==> config.mk <==
export PLATFORM = ihp-sg13g2
export DESIGN_NAME = hazard_ctrl_flat
export DESIGN_NICKNAME = d
export VERILOG_FILES = /design/src/rtl/hazard_pkg.sv /design/src/rtl/hazard_ctrl_if.sv /design/src/rtl/hazard_fwd_sel.sv /design/src/rtl/hazard_ctrl.sv /design/src/flat_wrapper.sv
export SDC_FILE = /design/constraint.sdc
export NUM_CORES = 1
export LEC_CHECK = 0
export BUFFER_PORTS_ARGS = -buffer_cell sg13g2_buf_2
export CORE_MARGIN = 25
export CORE_UTILIZATION = 35
export CTS_BUF_LIST = sg13g2_buf_4 sg13g2_buf_8
export DETAILED_ROUTE_END_ITERATION = 10
export HOLD_SLACK_MARGIN = 0.15
export PLACE_DENSITY = 0.83
export SYNTH_ARGS = -nofsm -noshare
export SYNTH_HDL_FRONTEND = slang
export SYNTH_SLANG_ARGS = --single-unit
==> constraint.sdc <==
create_clock -name clk -period 0.8 [get_ports clk]
set_clock_uncertainty 0.1 [all_clocks]
set_input_delay 0.04 -clock clk [delete_from_list [all_inputs] [get_ports clk]]
set_output_delay 0.04 -clock clk [all_outputs]
set_load 0.01 [all_outputs]
==> src/rtl/hazard_pkg.sv <==
// hazard_pkg: shared types and constants for the RV32I hazard controller.
package hazard_pkg;

   localparam int unsigned REG_AW_DEF = 5;
   localparam int unsigned BUB_CNT_W  = 4;

   typedef enum logic [1:0] {
      FWD_RF = 2'b00,
      FWD_W  = 2'b01,
      FWD_M  = 2'b10
   } fwd_sel_e;

   typedef enum logic [1:0] {
      IDLE      = 2'd0,
      LOAD_WAIT = 2'd1,
      MD_BUSY   = 2'd2
   } hz_state_e;

endpackage

==> src/rtl/hazard_ctrl_if.sv <==
// hazard_ctrl_if: datapath <-> hazard controller signal bundle.
// master = datapath side, slave = hazard controller side.
interface hazard_ctrl_if
   import hazard_pkg::*;
#(
   parameter int unsigned REG_AW = REG_AW_DEF,
   parameter int unsigned CNT_W  = 32
);
   logic              RegWriteM;
   logic              RegWriteW;
   logic              PCSrcE;
   logic [1:0]        ResultSrcE;
   logic              MdStartE;
   logic              MdDoneE;
   logic [REG_AW-1:0] Rs1D;
   logic [REG_AW-1:0] Rs2D;
   logic [REG_AW-1:0] Rs1E;
   logic [REG_AW-1:0] Rs2E;
   logic [REG_AW-1:0] RdE;
   logic [REG_AW-1:0] RdM;
   logic [REG_AW-1:0] RdW;
   logic [1:0]        ForwardAE;
   logic [1:0]        ForwardBE;
   logic              StallF;
   logic              StallD;
   logic              StallE;
   logic              FlushD;
   logic              FlushE;
   logic              FlushM;
   logic [CNT_W-1:0]  StallCycles;
   logic [CNT_W-1:0]  FlushCycles;

   modport master (
      output RegWriteM, RegWriteW, PCSrcE, ResultSrcE, MdStartE, MdDoneE,
             Rs1D, Rs2D, Rs1E, Rs2E, RdE, RdM, RdW,
      input  ForwardAE, ForwardBE, StallF, StallD, StallE,
             FlushD, FlushE, FlushM, StallCycles, FlushCycles
   );

   modport slave (
      input  RegWriteM, RegWriteW, PCSrcE, ResultSrcE, MdStartE, MdDoneE,
             Rs1D, Rs2D, Rs1E, Rs2E, RdE, RdM, RdW,
      output ForwardAE, ForwardBE, StallF, StallD, StallE,
             FlushD, FlushE, FlushM, StallCycles, FlushCycles
   );

endinterface

==> src/rtl/hazard_fwd_sel.sv <==
// hazard_fwd_sel: per-operand forwarding source select, M stage wins over W.
module hazard_fwd_sel
   import hazard_pkg::*;
#(
   parameter int unsigned REG_AW = REG_AW_DEF
) (
   input  logic [REG_AW-1:0] Rs,
   input  logic [REG_AW-1:0] RdM,
   input  logic [REG_AW-1:0] RdW,
   input  logic              RegWriteM,
   input  logic              RegWriteW,
   output fwd_sel_e          fwd
);

   // x0 is never forwarded; the nearest producer takes precedence.
   always_comb begin
      fwd = FWD_RF;
      if (RegWriteM && (Rs != '0) && (Rs == RdM)) begin
         fwd = FWD_M;
      end else if (RegWriteW && (Rs != '0) && (Rs == RdW)) begin
         fwd = FWD_W;
      end
   end

endmodule

==> src/rtl/hazard_ctrl.sv <==
// hazard_ctrl: stall/flush/forward control for the 5-stage RV32I pipeline.
// Optional build macro HAZARD_PERF_EN enables the stall/flush cycle counters;
// without it both counter ports read zero.
module hazard_ctrl
   import hazard_pkg::*;
#(
   parameter int unsigned REG_AW   = REG_AW_DEF,
   parameter int unsigned LOAD_LAT = 1,
   parameter int unsigned CNT_W    = 32
) (
   input logic         clk,
   input logic         rst,
   hazard_ctrl_if.slave hz
);

   hz_state_e              state_q, state_d;
   logic [BUB_CNT_W-1:0]   cnt_q, cnt_d;
   logic                   lu;
   logic                   stall_f, stall_d, stall_e;
   logic                   flush_d, flush_e, flush_m;
   fwd_sel_e               fwd_a, fwd_b;

   hazard_fwd_sel #(.REG_AW(REG_AW)) u_fwd_a (
      .Rs        (hz.Rs1E),
      .RdM       (hz.RdM),
      .RdW       (hz.RdW),
      .RegWriteM (hz.RegWriteM),
      .RegWriteW (hz.RegWriteW),
      .fwd       (fwd_a)
   );

   hazard_fwd_sel #(.REG_AW(REG_AW)) u_fwd_b (
      .Rs        (hz.Rs2E),
      .RdM       (hz.RdM),
      .RdW       (hz.RdW),
      .RegWriteM (hz.RegWriteM),
      .RegWriteW (hz.RegWriteW),
      .fwd       (fwd_b)
   );

   assign hz.ForwardAE = 2'(fwd_a);
   assign hz.ForwardBE = 2'(fwd_b);

   // Load in E whose destination is read by the instruction in D.
   assign lu = hz.ResultSrcE[0] && (hz.RdE != '0) &&
               ((hz.Rs1D == hz.RdE) || (hz.Rs2D == hz.RdE));

   // State register and bubble counter.
   always_ff @(posedge clk) begin
      if (rst) begin
         state_q <= IDLE;
         cnt_q   <= '0;
      end else begin
         state_q <= state_d;
         cnt_q   <= cnt_d;
      end
   end

   // Next state and stall/flush decode; mul/div > branch > load-use.
   always_comb begin
      state_d = state_q;
      cnt_d   = cnt_q;
      stall_f = 1'b0;
      stall_d = 1'b0;
      stall_e = 1'b0;
      flush_d = 1'b0;
      flush_e = 1'b0;
      flush_m = 1'b0;
      if (!rst) begin
         case (state_q)
            IDLE: begin
               if (hz.MdStartE && !hz.MdDoneE) begin
                  state_d = MD_BUSY;
                  stall_f = 1'b1;
                  stall_d = 1'b1;
                  stall_e = 1'b1;
                  flush_m = 1'b1;
               end else if (hz.PCSrcE) begin
                  flush_d = 1'b1;
                  flush_e = 1'b1;
               end else if (lu) begin
                  stall_f = 1'b1;
                  stall_d = 1'b1;
                  flush_e = 1'b1;
                  if (LOAD_LAT > 1) begin
                     state_d = LOAD_WAIT;
                     cnt_d   = BUB_CNT_W'(LOAD_LAT - 1);
                  end
               end
            end
            LOAD_WAIT: begin
               stall_f = 1'b1;
               stall_d = 1'b1;
               flush_e = 1'b1;
               cnt_d   = cnt_q - BUB_CNT_W'(1);
               if (cnt_q == BUB_CNT_W'(1)) begin
                  state_d = IDLE;
               end
            end
            MD_BUSY: begin
               if (hz.MdDoneE) begin
                  state_d = IDLE;
               end else begin
                  stall_f = 1'b1;
                  stall_d = 1'b1;
                  stall_e = 1'b1;
                  flush_m = 1'b1;
               end
            end
            default: begin
               state_d = IDLE;
               cnt_d   = '0;
            end
         endcase
      end
   end

   assign hz.StallF = stall_f;
   assign hz.StallD = stall_d;
   assign hz.StallE = stall_e;
   assign hz.FlushD = flush_d;
   assign hz.FlushE = flush_e;
   assign hz.FlushM = flush_m;

`ifdef HAZARD_PERF_EN
   logic [CNT_W-1:0] stall_cnt_q, flush_cnt_q;

   // Saturating counts of fetch-stall and decode-flush cycles.
   always_ff @(posedge clk) begin
      if (rst) begin
         stall_cnt_q <= '0;
         flush_cnt_q <= '0;
      end else begin
         if (stall_f && (stall_cnt_q != '1)) begin
            stall_cnt_q <= stall_cnt_q + CNT_W'(1);
         end
         if (flush_d && (flush_cnt_q != '1)) begin
            flush_cnt_q <= flush_cnt_q + CNT_W'(1);
         end
      end
   end

   assign hz.StallCycles = stall_cnt_q;
   assign hz.FlushCycles = flush_cnt_q;
`else
   assign hz.StallCycles = {CNT_W{1'b0}};
   assign hz.FlushCycles = {CNT_W{1'b0}};
`endif

endmodule

==> src/flat_wrapper.sv <==
// flat-port wrapper written by rule: the top's interface ports become plain ports
module hazard_ctrl_flat import hazard_pkg::*;
#(
   parameter int unsigned REG_AW   = REG_AW_DEF,
   parameter int unsigned LOAD_LAT = 1,
   parameter int unsigned CNT_W    = 32
)
  (clk, rst, hz_RegWriteM, hz_RegWriteW, hz_PCSrcE, hz_ResultSrcE, hz_MdStartE, hz_MdDoneE, hz_Rs1D, hz_Rs2D, hz_Rs1E, hz_Rs2E, hz_RdE, hz_RdM, hz_RdW, hz_ForwardAE, hz_ForwardBE, hz_StallF, hz_StallD, hz_StallE, hz_FlushD, hz_FlushE, hz_FlushM, hz_StallCycles, hz_FlushCycles);
  hazard_ctrl_if #(.REG_AW(REG_AW), .CNT_W(CNT_W)) hz_i ();
  input logic clk;
  input logic rst;
  input wire logic [$bits(hz_i.RegWriteM)-1:0] hz_RegWriteM;
  input wire logic [$bits(hz_i.RegWriteW)-1:0] hz_RegWriteW;
  input wire logic [$bits(hz_i.PCSrcE)-1:0] hz_PCSrcE;
  input wire logic [$bits(hz_i.ResultSrcE)-1:0] hz_ResultSrcE;
  input wire logic [$bits(hz_i.MdStartE)-1:0] hz_MdStartE;
  input wire logic [$bits(hz_i.MdDoneE)-1:0] hz_MdDoneE;
  input wire logic [$bits(hz_i.Rs1D)-1:0] hz_Rs1D;
  input wire logic [$bits(hz_i.Rs2D)-1:0] hz_Rs2D;
  input wire logic [$bits(hz_i.Rs1E)-1:0] hz_Rs1E;
  input wire logic [$bits(hz_i.Rs2E)-1:0] hz_Rs2E;
  input wire logic [$bits(hz_i.RdE)-1:0] hz_RdE;
  input wire logic [$bits(hz_i.RdM)-1:0] hz_RdM;
  input wire logic [$bits(hz_i.RdW)-1:0] hz_RdW;
  output wire logic [$bits(hz_i.ForwardAE)-1:0] hz_ForwardAE;
  output wire logic [$bits(hz_i.ForwardBE)-1:0] hz_ForwardBE;
  output wire logic [$bits(hz_i.StallF)-1:0] hz_StallF;
  output wire logic [$bits(hz_i.StallD)-1:0] hz_StallD;
  output wire logic [$bits(hz_i.StallE)-1:0] hz_StallE;
  output wire logic [$bits(hz_i.FlushD)-1:0] hz_FlushD;
  output wire logic [$bits(hz_i.FlushE)-1:0] hz_FlushE;
  output wire logic [$bits(hz_i.FlushM)-1:0] hz_FlushM;
  output wire logic [$bits(hz_i.StallCycles)-1:0] hz_StallCycles;
  output wire logic [$bits(hz_i.FlushCycles)-1:0] hz_FlushCycles;
  assign hz_i.RegWriteM = hz_RegWriteM;
  assign hz_i.RegWriteW = hz_RegWriteW;
  assign hz_i.PCSrcE = hz_PCSrcE;
  assign hz_i.ResultSrcE = hz_ResultSrcE;
  assign hz_i.MdStartE = hz_MdStartE;
  assign hz_i.MdDoneE = hz_MdDoneE;
  assign hz_i.Rs1D = hz_Rs1D;
  assign hz_i.Rs2D = hz_Rs2D;
  assign hz_i.Rs1E = hz_Rs1E;
  assign hz_i.Rs2E = hz_Rs2E;
  assign hz_i.RdE = hz_RdE;
  assign hz_i.RdM = hz_RdM;
  assign hz_i.RdW = hz_RdW;
  assign hz_ForwardAE = hz_i.ForwardAE;
  assign hz_ForwardBE = hz_i.ForwardBE;
  assign hz_StallF = hz_i.StallF;
  assign hz_StallD = hz_i.StallD;
  assign hz_StallE = hz_i.StallE;
  assign hz_FlushD = hz_i.FlushD;
  assign hz_FlushE = hz_i.FlushE;
  assign hz_FlushM = hz_i.FlushM;
  assign hz_StallCycles = hz_i.StallCycles;
  assign hz_FlushCycles = hz_i.FlushCycles;
  hazard_ctrl #(.REG_AW(REG_AW), .LOAD_LAT(LOAD_LAT), .CNT_W(CNT_W)) u_core (.clk(clk), .rst(rst), .hz(hz_i));
endmodule
Word-level counts from Yosys, hierarchy flattened
Index checks and enable logic that the tools add are counted.
{ "op_classes": {"add_sub_neg": 1, "mul": 0, "n_div": 0, "magnitude_cmp": 0, "eq_ne": 12, "shifts": 0, "muxes": 26, "n_bitwise": 0, "reduce_logical": 19} }
{ "op_table": {"columns": ["operator", "n"], "rows": [
  ["5-bit equality test", 6],
  ["1-bit two-way mux", 16],
  ["5-bit nonzero test", 3],
  ["1-bit logical AND", 11],
  ["2-bit two-way mux", 5],
  ["4-bit one-hot mux with 2 select lines", 1],
  ["2-bit one-hot mux with 3 select lines", 1],
  ["4-bit by 1-bit equality test with 1-bit output (second input constant)", 1],
  ["2-bit by 1-bit != test with 1-bit output (second input constant)", 2],
  ["1-bit one-hot mux with 2 select lines", 2],
  ["4-bit by 1-bit subtractor with 4-bit output (second input constant)", 1],
  ["1-bit one-hot mux with 3 select lines", 1],
  ["3-bit AND reduction", 1],
  ["2-bit by 1-bit equality test with 1-bit output (second input constant)", 1],
  ["2-bit equality test (second input constant)", 1],
  ["2-bit zero test", 1],
  ["2-bit != test (second input constant)", 1],
  ["2-bit OR reduction", 1],
  ["1-bit zero test", 1],
  ["1-bit logical OR", 1]
]} }
{ "totals": {"regBits": 6, "latch_bits": 0, "mem_bits_rw": 0, "romBits": 0, "in_bits": 44, "output_inout_bits": 74, "word_cells": 60, "n_memories": 0} }

Logic depth before layout (Yosys ltp)
Gate-level depths: netlist of the first run.
{ "logic_depth": {"depth_word": 8, "depth_mapped": 5, "ltp_nobuf": 4} }

Hierarchy
From an unflattened synthesis of the first run, not the netlist that was laid out.
{ "unflattened": {"hier_cells": 132, "area_unflattened_um2": 1368.0} }
{ "modules_own_cells": {"columns": ["mod", "instances", "cells_per_inst", "area_each_um2", "seq_area_each_um2"], "rows": [
  ["hazard_ctrl", 1, 98, 863.6, 49.0],
  ["hazard_fwd_sel", 2, 17, 252.2, 0.0]
]} }

Worst setup path before layout of the first run
Ideal clock, no wire load.
{ "synth_timing": {"path_type": "reg-to-output", "start": "register u_core.state_q[1]", "end": "output port hz_StallF", "arrival_time_ns": 0.686, "required_ns": 0.660, "path_slack_ns": -0.026, "stages_incl_launch_ff": 6, "cell_sequence": "dfrbpq_1 nor2_1 nor3_1 inv_1 o21ai_1 buf_1"} }
{ "synth_between": {"elab_chain_cells": 3, "elab_cells_between_ends": 5, "cone_classes": "eq/ne (2); mux (2); reduce/logical (1)"} }
{ "synth_lines": {"columns": ["item", "line_no", "source"], "rows": [
  ["start, declared", "hazard_ctrl.sv:16", "hz_state_e state_q, state_d;"],
  ["start signal, assigned", "hazard_ctrl.sv:54", "state_q <= state_d;"],
  ["2-bit equality test, or another cell as far along", null, null],
  ["1-bit one-hot mux with 3 select lines (*)", null, null],
  ["1-bit two-way mux (*)", null, null],
  ["end, declared", "flat_wrapper.sv:27", "output wire logic [$bits(hz_i.StallF)-1:0] hz_StallF;"]
]} }
Every way passes the cells marked *; elsewhere a longest branch is shown, timed or not.

Worst setup path after layout of the first run
{ "layout_timing": {"start": "input port hz_RdE[2]", "end": "output port hz_FlushE"} }
{ "layout_between": {"elab_chain_cells": 8, "elab_cells_between_ends": 11, "cone_classes": "eq/ne (2); mux (5); reduce/logical (4)"} }
{ "layout_lines": {"columns": ["item", "line_no", "source"], "rows": [
  ["start, declared", "flat_wrapper.sv:22", "input wire logic [$bits(hz_i.RdE)-1:0] hz_RdE;"],
  ["5-bit equality test or 5-bit nonzero test (tied branches)", "hazard_ctrl.sv:46, hazard_ctrl.sv:45", null],
  ["1-bit logical OR or 1-bit logical AND (tied branches)", "hazard_ctrl.sv:46, hazard_ctrl.sv:45", null],
  ["1-bit logical AND (*)", "hazard_ctrl.sv:45", "assign lu = hz.ResultSrcE[0] && (hz.RdE != '0) &&"],
  ["1-bit two-way mux (*)", "hazard_ctrl.sv:81", "end else if (lu) begin"],
  ["1-bit two-way mux (*)", "hazard_ctrl.sv:78", "end else if (hz.PCSrcE) begin"],
  ["1-bit two-way mux (*)", "hazard_ctrl.sv:72", "if (hz.MdStartE && !hz.MdDoneE) begin"],
  ["1-bit one-hot mux with 2 select lines (*)", "hazard_ctrl.sv:70", "case (state_q)"],
  ["1-bit two-way mux (*)", "hazard_ctrl.sv:69", "if (!rst) begin"],
  ["end, declared", "flat_wrapper.sv:31", "output wire logic [$bits(hz_i.FlushE)-1:0] hz_FlushE;"]
]} }
Marks and branches as above.

==> summary.md, run 1 <==
| Metric | Value |
|---|---|
| Final HPWL DP | `5.13 mm` |
| Power Total | `0.494 mW` |
| Final setup fails | `6` |
| Starting DRT DRC Count | `63` |
| Vias in the first global route | `827` |
| Cell Count, Final, Fillers Out | `approximately 200` |
| Max-slew violation total from the final report | `0` |
| Metal4 routed WL | `90 um` |
| Antenna Cells | `0` |
| Post-synth top area share | `0.350` |
| Total GRT Usage | `0.0563` |
| Cell Pwr Density | `between 200 and 250 nW/um^2` |
| Max FFs per register | `1` |
| Metal4 Use GR | `0` |
| Worst path slowest cell | `buf_2` |
| Yosys warns | `1` |
| Sw power | `0.204 mW` |
| Comb power | `0.421 mW` |
| Antenna violations before repair | `0` |
| Top FF cell, synth | `dfrbpq_1` |
| Clock-pin slew on the worst setup and hold paths | `0 ns` |
| Fill cell count | `209` |
| Metal3 Wirelength | `2.41 mm` |
| Flop pwr share | `0.146` |
| Final WS setup | `-0.0803 ns` |
| Most frequent cell after synthesis | `buf_1` |
| Unrepaired setup endpoints after global routing | `yes` |
| Post-Route WL | `between 5 and 6 mm` |
| Sw Ratio | `0.414` |
| Int Pwr | `0.289 mW` |
| Area grow syn2layout | `70.4%` |
| I/O Pins | `118` |
| Remaining Overflow, GRT | `0` |
| Setup_tns | `-0.375 ns` |
| Total core area | `about 3700 sq um` |
| Seq cells post-synth | `1` |
| Worst path cell trace | `buf_16, buf_8, xor2_1, nor3_2, a22oi_1, buf_1, o21ai_1, buf_2` |
| Final design area excluding fillers | `2330 sq um` |
| Vias | `822` |
| Status | `finished with violations` |
| Dpl ws | `-0.0856 ns` |
| Via/cell ratio | `4.09` |
| First-pass GRT wire length | `7.34 mm` |
| Mapped Avg Cell Area | `10.4 sq um` |
| Worst slew pin tran | `0.167 ns` |
| Most flops, register | `u_core.state_q` |
| ANT nets after route | `0` |
| RD Place Congestion | `0.606` |
| Max-fanout violation count | `0` |
| WL Metal2 | `3.44 mm` |
| Initial core utilization | `0.365` |
| Hold Vio Cnt, Final | `0` |
| DP Area | `1940 sq um` |
| Critical path's top delay family | `buffers and inverters` |
| Share of cells above drive strength 1 | `0.328` |
| Seq. pwr | `about 0.072 mW` |
| Metal2 usage | `0.154` |
| Most frequent cells after synthesis | `66 x buf_1, 16 x xnor2_1, 14 x xor2_1` |
| Sequential area share after synthesis | `0.0358` |
| WL/cell | `29.6 um` |
| Largest stage delay, worst path | `0.11 ns` |
| Biggest registers after layout | `u_core.state_q (1)` |
| Rows | `16` |
| N_taps | `0` |
| Synth Cell Area | `1370 sq um` |
| Max cap viols | `0` |
| Final Net Count | `247` |
| VDD IR max | `approximately 1300 uV` |
| FMAX | `approximately 1100 MHz` |
| # DRC | `0` |
| Req. time, crit path | `0.66 ns` |
| Tcrit/Tclk final | `1.10` |
| Cell taking the most area after synthesis | `buf_1` |
| Startpoint Class | `primary input` |
| Element type at the critical path end | `output port` |
| Die Y-Extent | `113 um` |
| Final min period | `0.880 ns` |
| Crit Path Category | `in2out` |
| Largest net degree at the start of global routing | `6` |
| Metal3 usage | `0.0806` |
| Port bufs | `52` |
| Syn Inst Count | `132` |
| Critical Path AT | `approximately 0.74 ns` |
| Placed cells | `around 200` |
| Buf/Inv on CP | `4` |
| Die X | `113 um` |
| Max-slew headroom | `0.933` |
| Clk Latency, worst-skew pair | `0 ns` |
| Top Consumer | `combinational logic` |
| Reg2reg start | `u_core.state_q[1]` |
| Largest cells by area after synthesis | `buf_1 35%, xnor2_1 17%, xor2_1 15%, nor4_2 9.5%, dfrbpq_1 3.6%` |
| Pre-antenna DRT Iters | `4` |
| Synth cell types | `17` |
| Comb pwr share | `0.854` |
| CP Max Fanout | `3` |
| Worst Min Path Start | `hz_MdDoneE` |
| Crit path launch | `hz_RdE[2]` |
| Layer with the highest usage | `Metal2` |
| Violated checks | `negative setup slack` |
| Die area | `around 13,000 sq um` |
| Leakage | `106 nW` |
| Min-delay worst type | `in2reg` |
## worst register-to-register path, delay by kind of cell (launching register included)
| family | cells | stage delay, ns |
|---|---|---|
| AND/OR/NAND/NOR | 2 | 0.15 |
| flip-flops | 1 | 0.19 |
## through the flow
stage | utilization | hold slack, ns
after detailed placement | 0.518 | 0.0858
final | 0.623 | 0.0876
after global routing | 0.623 | 0.0910
after CTS | 0.563 | 0.0862
after floorplan | - | -0.00210
after global placement | 0.518 | 0.0859
## final timing paths
check	to	slack, ns	cells past startpoint
worst min register to register	u_core.state_q[1]	0.29	2
worst min-delay path	u_core.state_q[1]	0.09	2
worst max-delay path	hz_FlushE	-0.08	8
worst max register to register	u_core.state_q[1]	0.22	2
## layout by cell type, fill, tap and decap left out, types with 3 or more instances in the layout
cell / n
buf_1: 17
nand4_1: 4
nor4_2: 6
tielo: 64
or4_1: 3
nor3_2: 3
xor2_1: 14
buf_2: 39
buf_16: 5
xnor2_1: 16
buf_8: 11
nor2_1: 3
o21ai_1: 3
nand2_1: 3
## layout make-up
| cell class | count | area [sq um] | share of cell area |
|---|---|---|---|
| inverters | 2 | 10.9 | 0.00467 |
| repair buffers | 72 | 963 | 0.413 |
| multi-input cells | 61 | 836 | 0.359 |
| tie cells | 65 | 472 | 0.202 |
| flip-flops and latches | 1 | 49.0 | 0.0210 |
## kinds of logic after synthesis
family | after synthesis | synth area share
flip-flops | 1 | 0.0358
buffers and inverters | 68 | 0.358
AO/OA/AOI/OAI | 4 | 0.0278
other | 2 | 0.0106
XOR/XNOR | 30 | 0.318
AND/OR/NAND/NOR | 27 | 0.249
## timing repair
action	4_1_cts	5_1_grt
setup buffers	3	1
pin swaps	7	14
setup endpoints to repair	6	7
hold endpoints to repair	1	1
gates resized for setup	9	17
## power groups by stage
stage	Sequential [mW]	Combinational, mW	Clock (mW)
after floorplan	0.0718	0.225	0
after global placement	0.0722	0.301	0
after detailed placement	0.0722	0.306	0
after CTS	0.0722	0.342	0
after global routing	0.0726	0.462	0
## metal layers
layer / vias up / part of all wire
Metal3: 15 / 0.41
Metal4: 0 / 0.015
Metal1: 436 / -
Metal5: - / 0
Metal2: 371 / 0.58
(Power assumes the default switching activity.)
==> inputs of run 2 (changes only) <==
--- a/config.mk
+++ b/config.mk
@@ -6,7 +6,6 @@
 export NUM_CORES = 1
 export LEC_CHECK = 0
 export BUFFER_PORTS_ARGS = -buffer_cell sg13g2_buf_2
-export CORE_MARGIN = 25
 export CORE_UTILIZATION = 35
 export CTS_BUF_LIST = sg13g2_buf_4 sg13g2_buf_8
 export DETAILED_ROUTE_END_ITERATION = 10
==> run 2 against run 1 <==
Compared with the run above:
- the flow still finishes with violations (negative setup slack)
- hold slack about the same
- die area down 25%
- global-route usage up 0.70 points
- via count is 7.1% lower
- cell count decreased by 4.5%
- sequential share of layout area about the same
- core utilization down 1.3 points
- critical path depth shrank 2
- register-to-register slack about the same
- largest power group unchanged
- highest routed layer unchanged
==> summary.md, run 2 (synthesis gave the netlist of run 1 again) <==
| Metric | Value |
|---|---|
| Worst slew pin tran | `0.174 ns (+0.00722 ns)` |
| FF-to-FF End | `u_core.state_q[1]` |
| Die X | `97.5 um (-13%)` |
| Final HPWL DP | `4.21 mm (-18%)` |
| Vias in the first global route | `813 (-1.7%)` |
| Element type at the critical path end | `output port` |
| Share of cells above drive strength 1 | `0.333 (+0.00498)` |
| Int Pwr | `0.288 mW (-0.58%)` |
| Metal4 routed WL | `40 um (-56%)` |
| Via/cell ratio | `3.98 (-2.7%)` |
| Top Metal Used | `Metal4` |
| Min-delay worst type | `in2reg` |
| Sw power | `0.193 mW (-5.3%)` |
| RD Place Congestion | `0.581 (-4.3%)` |
| Post-Route WL | `4.93 mm (-17%)` |
| Sw Ratio | `0.402 (-0.0116)` |
| Tcrit/Tclk final | `1.07 (-0.0314)` |
| Unrepaired setup endpoints after global routing | `yes` |
| Antenna Cells | `0 (unchanged)` |
| WHS Path Cells | `2 (unchanged)` |
| Setup_tns | `-0.182 ns (+0.193 ns)` |
| ANT nets after route | `0 (unchanged)` |
| Most flops, register | `u_core.state_q` |
| Largest net degree at the start of global routing | `6 (unchanged)` |
| CP Max Fanout | `2 (-1)` |
| Die area | `9510 sq um (-25%)` |
| Flop pwr share | `0.150 (+0.004)` |
| First-pass GRT wire length | `6.42 mm (-12%)` |
| Clk Latency, worst-skew pair | `0 ns (unchanged)` |
| Register-to-register setup slack | `0.22 ns (about the same)` |
| Worst Min Path Start | `hz_MdDoneE` |
| FMAX | `1170 MHz (+2.9%)` |
| Startpoint Class | `primary input` |
| Area grow syn2layout | `67.0%` |
| Final Net Count | `238 (-3.6%)` |
| Top Consumer | `combinational logic` |
| I/O Pins | `118 (unchanged)` |
| Clock-pin slew on the worst setup and hold paths | `0 ns (unchanged)` |
| Metal3 Wirelength | `2.07 mm (-14%)` |
| Fill cell count | `226 (+8.1%)` |
| Most common cell after layout, fill and taps aside | `tielo` |
| Die Y-Extent | `97.5 um (-13%)` |
| Rows | `16 (unchanged)` |
| Max cap viols | `0 (unchanged)` |
| Seq. pwr | `0.0723 mW (about the same)` |
| Max FFs per register | `1 (unchanged)` |
| Starting DRT DRC Count | `46 (-27%)` |
| R2R depth | `2 (unchanged)` |
| Pre-antenna DRT Iters | `4 (unchanged)` |
| N_taps | `0 (unchanged)` |
| Initial core utilization | `0.365 (unchanged)` |
| Max-slew violation total from the final report | `0 (unchanged)` |
| Reg2reg start | `u_core.state_q[1]` |
| Dpl ws | `-0.0658 ns (+0.0198 ns)` |
| Most frequent cells in the layout | `64 x tielo, 37 x buf_2, 16 x xnor2_1` |
| Max-slew headroom | `0.931 (-0.00288)` |
| Violated checks | `negative setup slack` |
| Port bufs | `52 (unchanged)` |
| Comb pwr share | `0.850 (-0.004)` |
| Comb power | `0.409 mW (-3%)` |
| # DRC | `0 (unchanged)` |
| Vias | `764 (-7.1%)` |
| Final min period | `0.855 ns (-0.0251 ns)` |
| WL Metal2 | `2.82 mm (-18%)` |
| Total GRT Usage | `0.0634 (+0.00703)` |
| Final WS setup | `-0.0552 ns (+0.0251 ns)` |
| Total core area | `3740 sq um (unchanged)` |
| Status | `finished with violations` |
| Crit Path Category | `in2out` |
| Critical Path AT | `0.72 ns (-0.02 ns)` |
| Cell Pwr Density | `211 nW/um^2 (-0.50%)` |
| Hold Vio Cnt, Final | `0 (unchanged)` |
| Remaining Overflow, GRT | `0 (unchanged)` |
| Biggest registers after layout | `u_core.state_q (1)` |
| Max-fanout violation count | `0 (unchanged)` |
| Final setup fails | `5 (-1)` |
| VDD IR max | `1660 uV (+32%)` |
| Power Total | `0.481 mW (-2.5%)` |
| Antenna violations before repair | `0 (unchanged)` |
| Req. time, crit path | `0.66 ns (about the same)` |
| Hold EP | `u_core.state_q[1]` |
| Leakage | `106 nW (about the same)` |
| WL/cell | `25.7 um (-13%)` |
[run 2: repair_timing]
action / CTS / global route
pin swaps: 6 / 4
hold endpoints to repair: 1 / 1
setup endpoints to repair: 6 / 7
resized for setup: 16 / 8
setup buffers: 0 / 1
[run 2: metal layers]
layer / GRT usage / vias to the layer above
Metal5: 0 / -
Metal4: 0 / 0
Metal3: 0.0914 / 10
Metal2: 0.173 / 334
Metal1: - / 420
[run 2: worst max-delay path: stages]
cell	delay, ns
buf_16	0.06
nor4_2	0.15
nor2b_2	0.15
nor4_2	0.06
nor4_2	0.13
buf_2	0.12
[run 2: worst max-delay path by stage]
| stage | endpoint | slack [ns] | cells past startpoint | from |
|---|---|---|---|---|
| 2_1_floorplan | hz_StallF | 0.01 | 3 | u_core.state_q[1] |
| 3_3_place_gp | hz_ForwardAE[0] | -0.04 | 6 | hz_Rs1E[3] |
| 5_1_grt | hz_ForwardBE[0] | -0.1 | 6 | hz_Rs2E[0] |
| 3_5_place_dp | hz_ForwardAE[0] | -0.07 | 6 | hz_Rs1E[3] |
| 4_1_cts | hz_StallD | -0.02 | 6 | hz_RdE[3] |
| 6_report | hz_ForwardBE[0] | -0.06 | 6 | hz_Rs2E[0] |
[run 2: through the flow]
stage	instances	hold slack (ns)	utilization	area [sq um]
4_1_cts	191	0.0879	0.573	2150
6_report	192	0.0878	0.610	2280
2_1_floorplan	195	-0.00210	-	1830
5_1_grt	192	0.0964	0.610	2280
3_5_place_dp	191	0.0891	0.507	1900
3_3_place_gp	191	0.0860	0.507	1900
[run 2: cell type report]
type | count | area [sq um] | area share
Timing Repair Buffer | 63 | 916 | 0.401
Sequential cell | 1 | 49.0 | 0.0214
Multi-Input combinational cell | 61 | 836 | 0.366
Tie cell | 65 | 472 | 0.207
Inverter | 2 | 10.9 | 0.00477
[run 2: power by group through the flow]
stage	Sequential (mW)	Clock (mW)	Combinational, mW
floorplan	0.0718	0	0.225
global placement	0.0722	0	0.296
detailed placement	0.0723	0	0.301
CTS	0.0723	0	0.358
global route	0.0725	0	0.444
==> inputs of run 3 (changes only) <==
--- a/config.mk
+++ b/config.mk
@@ -6,11 +6,13 @@
 export NUM_CORES = 1
 export LEC_CHECK = 0
 export BUFFER_PORTS_ARGS = -buffer_cell sg13g2_buf_2
-export CORE_UTILIZATION = 35
+export CELL_PAD_IN_SITES_DETAIL_PLACEMENT = 1
+export CELL_PAD_IN_SITES_GLOBAL_PLACEMENT = 1
+export CORE_UTILIZATION = 21
 export CTS_BUF_LIST = sg13g2_buf_4 sg13g2_buf_8
 export DETAILED_ROUTE_END_ITERATION = 10
 export HOLD_SLACK_MARGIN = 0.15
-export PLACE_DENSITY = 0.83
+export PLACE_DENSITY_LB_ADDON = 0.1
 export SYNTH_ARGS = -nofsm -noshare
 export SYNTH_HDL_FRONTEND = slang
 export SYNTH_SLANG_ARGS = --single-unit
==> run 3 against run 2 <==
Compared with the run above:
- the flow still finishes with violations (negative setup slack)
- sequential power is essentially flat
- core utilization fell by 21 points
- combinational power grew 7.3%
- register-to-register slack about the same
- maximum frequency fell by 0.45%
- die area increased by 41%
- wire length increased by 16%
- worst setup slack got worse by 0.0039 ns
- flip-flop and latch count unchanged
- critical path depth unchanged
- first-iteration DRC count is 15% higher
- largest cell class unchanged
- highest routed layer unchanged
==> summary.md, run 3 (synthesis gave the netlist of run 1 again) <==
| Metric | Value |
|---|---|
| Startpoint Class | `primary input` |
| Unrepaired setup endpoints after global routing | `yes` |
| Hold Vio Cnt, Final | `0 (unchanged)` |
| VDD IR max | `920 uV (-44%)` |
| Antenna violations before repair | `0 (unchanged)` |
| ANT nets after route | `0 (unchanged)` |
| FMAX | `1160 MHz (-0.45%)` |
| Int Pwr | `0.308 mW (+7.0%)` |
| First-pass GRT wire length | `7.94 mm (+24%)` |
| Max-fanout violation count | `0 (unchanged)` |
| Flop pwr share | `0.141 (-0.009)` |
| Port bufs | `52 (unchanged)` |
| WL/cell | `29.1 um (+13%)` |
| Total GRT Usage | `0.0534 (-0.00998)` |
| Vias | `820 (+7.3%)` |
| Final setup fails | `7 (+2)` |
| Final design area excluding fillers | `2400 sq um (+4.9%)` |
| Hold EP | `u_core.state_q[1]` |
| Reg2reg start | `u_core.state_q[1]` |
| Dpl ws | `-0.0757 ns (-0.00988 ns)` |
| Max cap viols | `0 (unchanged)` |
| Max-slew violation total from the final report | `0 (unchanged)` |
| Seq. pwr | `0.0720 mW (about the same)` |
| Antenna Cells | `0 (unchanged)` |
| Starting DRT DRC Count | `53 (+15%)` |
| Largest net degree at the start of global routing | `6 (unchanged)` |
| Top Consumer | `combinational logic` |
| N_taps | `0 (unchanged)` |
| Total core area | `6060 sq um (+62%)` |
| Area grow syn2layout | `75.2%` |
| Element type at the critical path end | `output port` |
| WHS Path Cells | `2 (unchanged)` |
| # DRC | `0 (unchanged)` |
| Comb pwr share | `0.859 (+0.009)` |
| Crit Path Category | `in2out` |
| Rows | `20 (+4)` |
| Req. time, crit path | `0.66 ns (about the same)` |
| Max-slew headroom | `0.933 (+0.00272)` |
| Die Y-Extent | `116 um (+19%)` |
| Die area | `13,400 sq um (+41%)` |
| Worst Min Path Start | `hz_MdDoneE` |
| Via/cell ratio | `4.16 (+4.6%)` |
| Register-to-register setup slack | `0.23 ns (about the same)` |
| Biggest registers after layout | `u_core.state_q (1)` |
| Tcrit/Tclk final | `1.07 (+0.00484)` |
| Clock-pin slew on the worst setup and hold paths | `0 ns (unchanged)` |
| Initial core utilization | `0.226 (-0.140)` |
| Max FFs per register | `1 (unchanged)` |
| DP Area | `1930 sq um (+1.8%)` |
| Critical Path AT | `0.72 ns (about the same)` |
| Post-Route WL | `5.73 mm (+16%)` |
| Final core utilization | `0.396 (-0.214)` |
| Share of cells above drive strength 1 | `0.335 (+0.00169)` |
| Pre-antenna DRT Iters | `4 (unchanged)` |
| Sw power | `0.204 mW (+5.3%)` |
| Placed cells | `195 (+2.1%)` |
| Comb power | `0.439 mW (+7.3%)` |
| FF-to-FF End | `u_core.state_q[1]` |
| Vias in the first global route | `892 (+9.7%)` |
| Most frequent cells in the layout | `64 x tielo, 37 x buf_2, 16 x xnor2_1` |
| Final min period | `0.859 ns (+0.00387 ns)` |
| Sw Ratio | `0.398 (-0.00397)` |
| Cell Count, Final, Fillers Out | `197 (+2.6%)` |
| Status | `finished with violations` |
| Clk Latency, worst-skew pair | `0 ns (unchanged)` |
| Final Net Count | `243 (+2.1%)` |
| Hold_ws | `0.0910 ns (+0.00320 ns)` |
| CP Max Fanout | `3 (+1)` |
| Cell Pwr Density | `213 nW/um^2 (+1.3%)` |
| RD Place Congestion | `0.566 (-2.5%)` |
| Final WS setup | `-0.0590 ns (-0.00387 ns)` |
| I/O Pins | `118 (unchanged)` |
| Setup_tns | `-0.331 ns (-0.150 ns)` |
| Most flops, register | `u_core.state_q` |
| Remaining Overflow, GRT | `0 (unchanged)` |
| Worst slew pin tran | `0.167 ns (-0.00681 ns)` |
| R2R depth | `2 (unchanged)` |
| Power Total | `0.512 mW (+6.3%)` |
| Most common cell after layout, fill and taps aside | `tielo` |
| Die X | `116 um (+19%)` |
| Crit path launch | `hz_RdE[0]` |
| Final HPWL DP | `4.93 mm (+17%)` |
| Violated checks | `negative setup slack` |
| Min-delay worst type | `in2reg` |
| Leakage | `226 nW (+110%)` |
## run 3: changes by cell type in the layout (fill, tap and decap cells not counted)
cell    before  now
buf_16       6    8
buf_1       10   12
nor3_2       3    2
nor3_1       2    3
buf_4        0    1
## run 3: worst max-delay path, stage by stage
cell and delay (ns):
buf_16 0.06, or4_1 0.20, o21ai_1 0.13, or4_1 0.12, o21ai_1 0.07, buf_2 0.10
## run 3: what timing repair did
action                                  in CTS  in global routing
endpoints found under the setup margin       7                  7
pin swaps                                    7                  9
gates resized for setup                     16                 14
setup buffers                                2                  0
hold endpoints to repair                     1                  1
## run 3: layout make-up
class,instances,area [sq um]
tie cells,65,472
fillers,480,3660
flip-flops and latches,1,49.0
multi-input cells,61,829
inverters,2,10.9
repair buffers,68,1040
## run 3: how the worst max path moves through the flow
stage / slack (ns) / end / cells past startpoint
6_report: -0.06 / hz_StallF / 6
5_1_grt: -0.13 / hz_StallD / 6
4_1_cts: -0.08 / hz_StallD / 6
3_5_place_dp: -0.08 / hz_StallD / 6
3_3_place_gp: -0.07 / hz_ForwardBE[1] / 6
2_1_floorplan: 0.01 / hz_StallF / 3
## run 3: power groups by stage
stage                     sequential [mW]  combinational (mW)  clock (mW)
after global placement             0.0721               0.308           0
after global routing               0.0724               0.478           0
after floorplan                    0.0718               0.225           0
after detailed placement           0.0721               0.312           0
after CTS                          0.0720               0.373           0
## run 3: metal layers
layer	vias to the layer above	global-route usage	wire length, um
Metal1	428	-	-
Metal3	16	0.0663	2000
Metal4	0	0.00315	247
Metal5	-	0	0
Metal2	376	0.157	3480
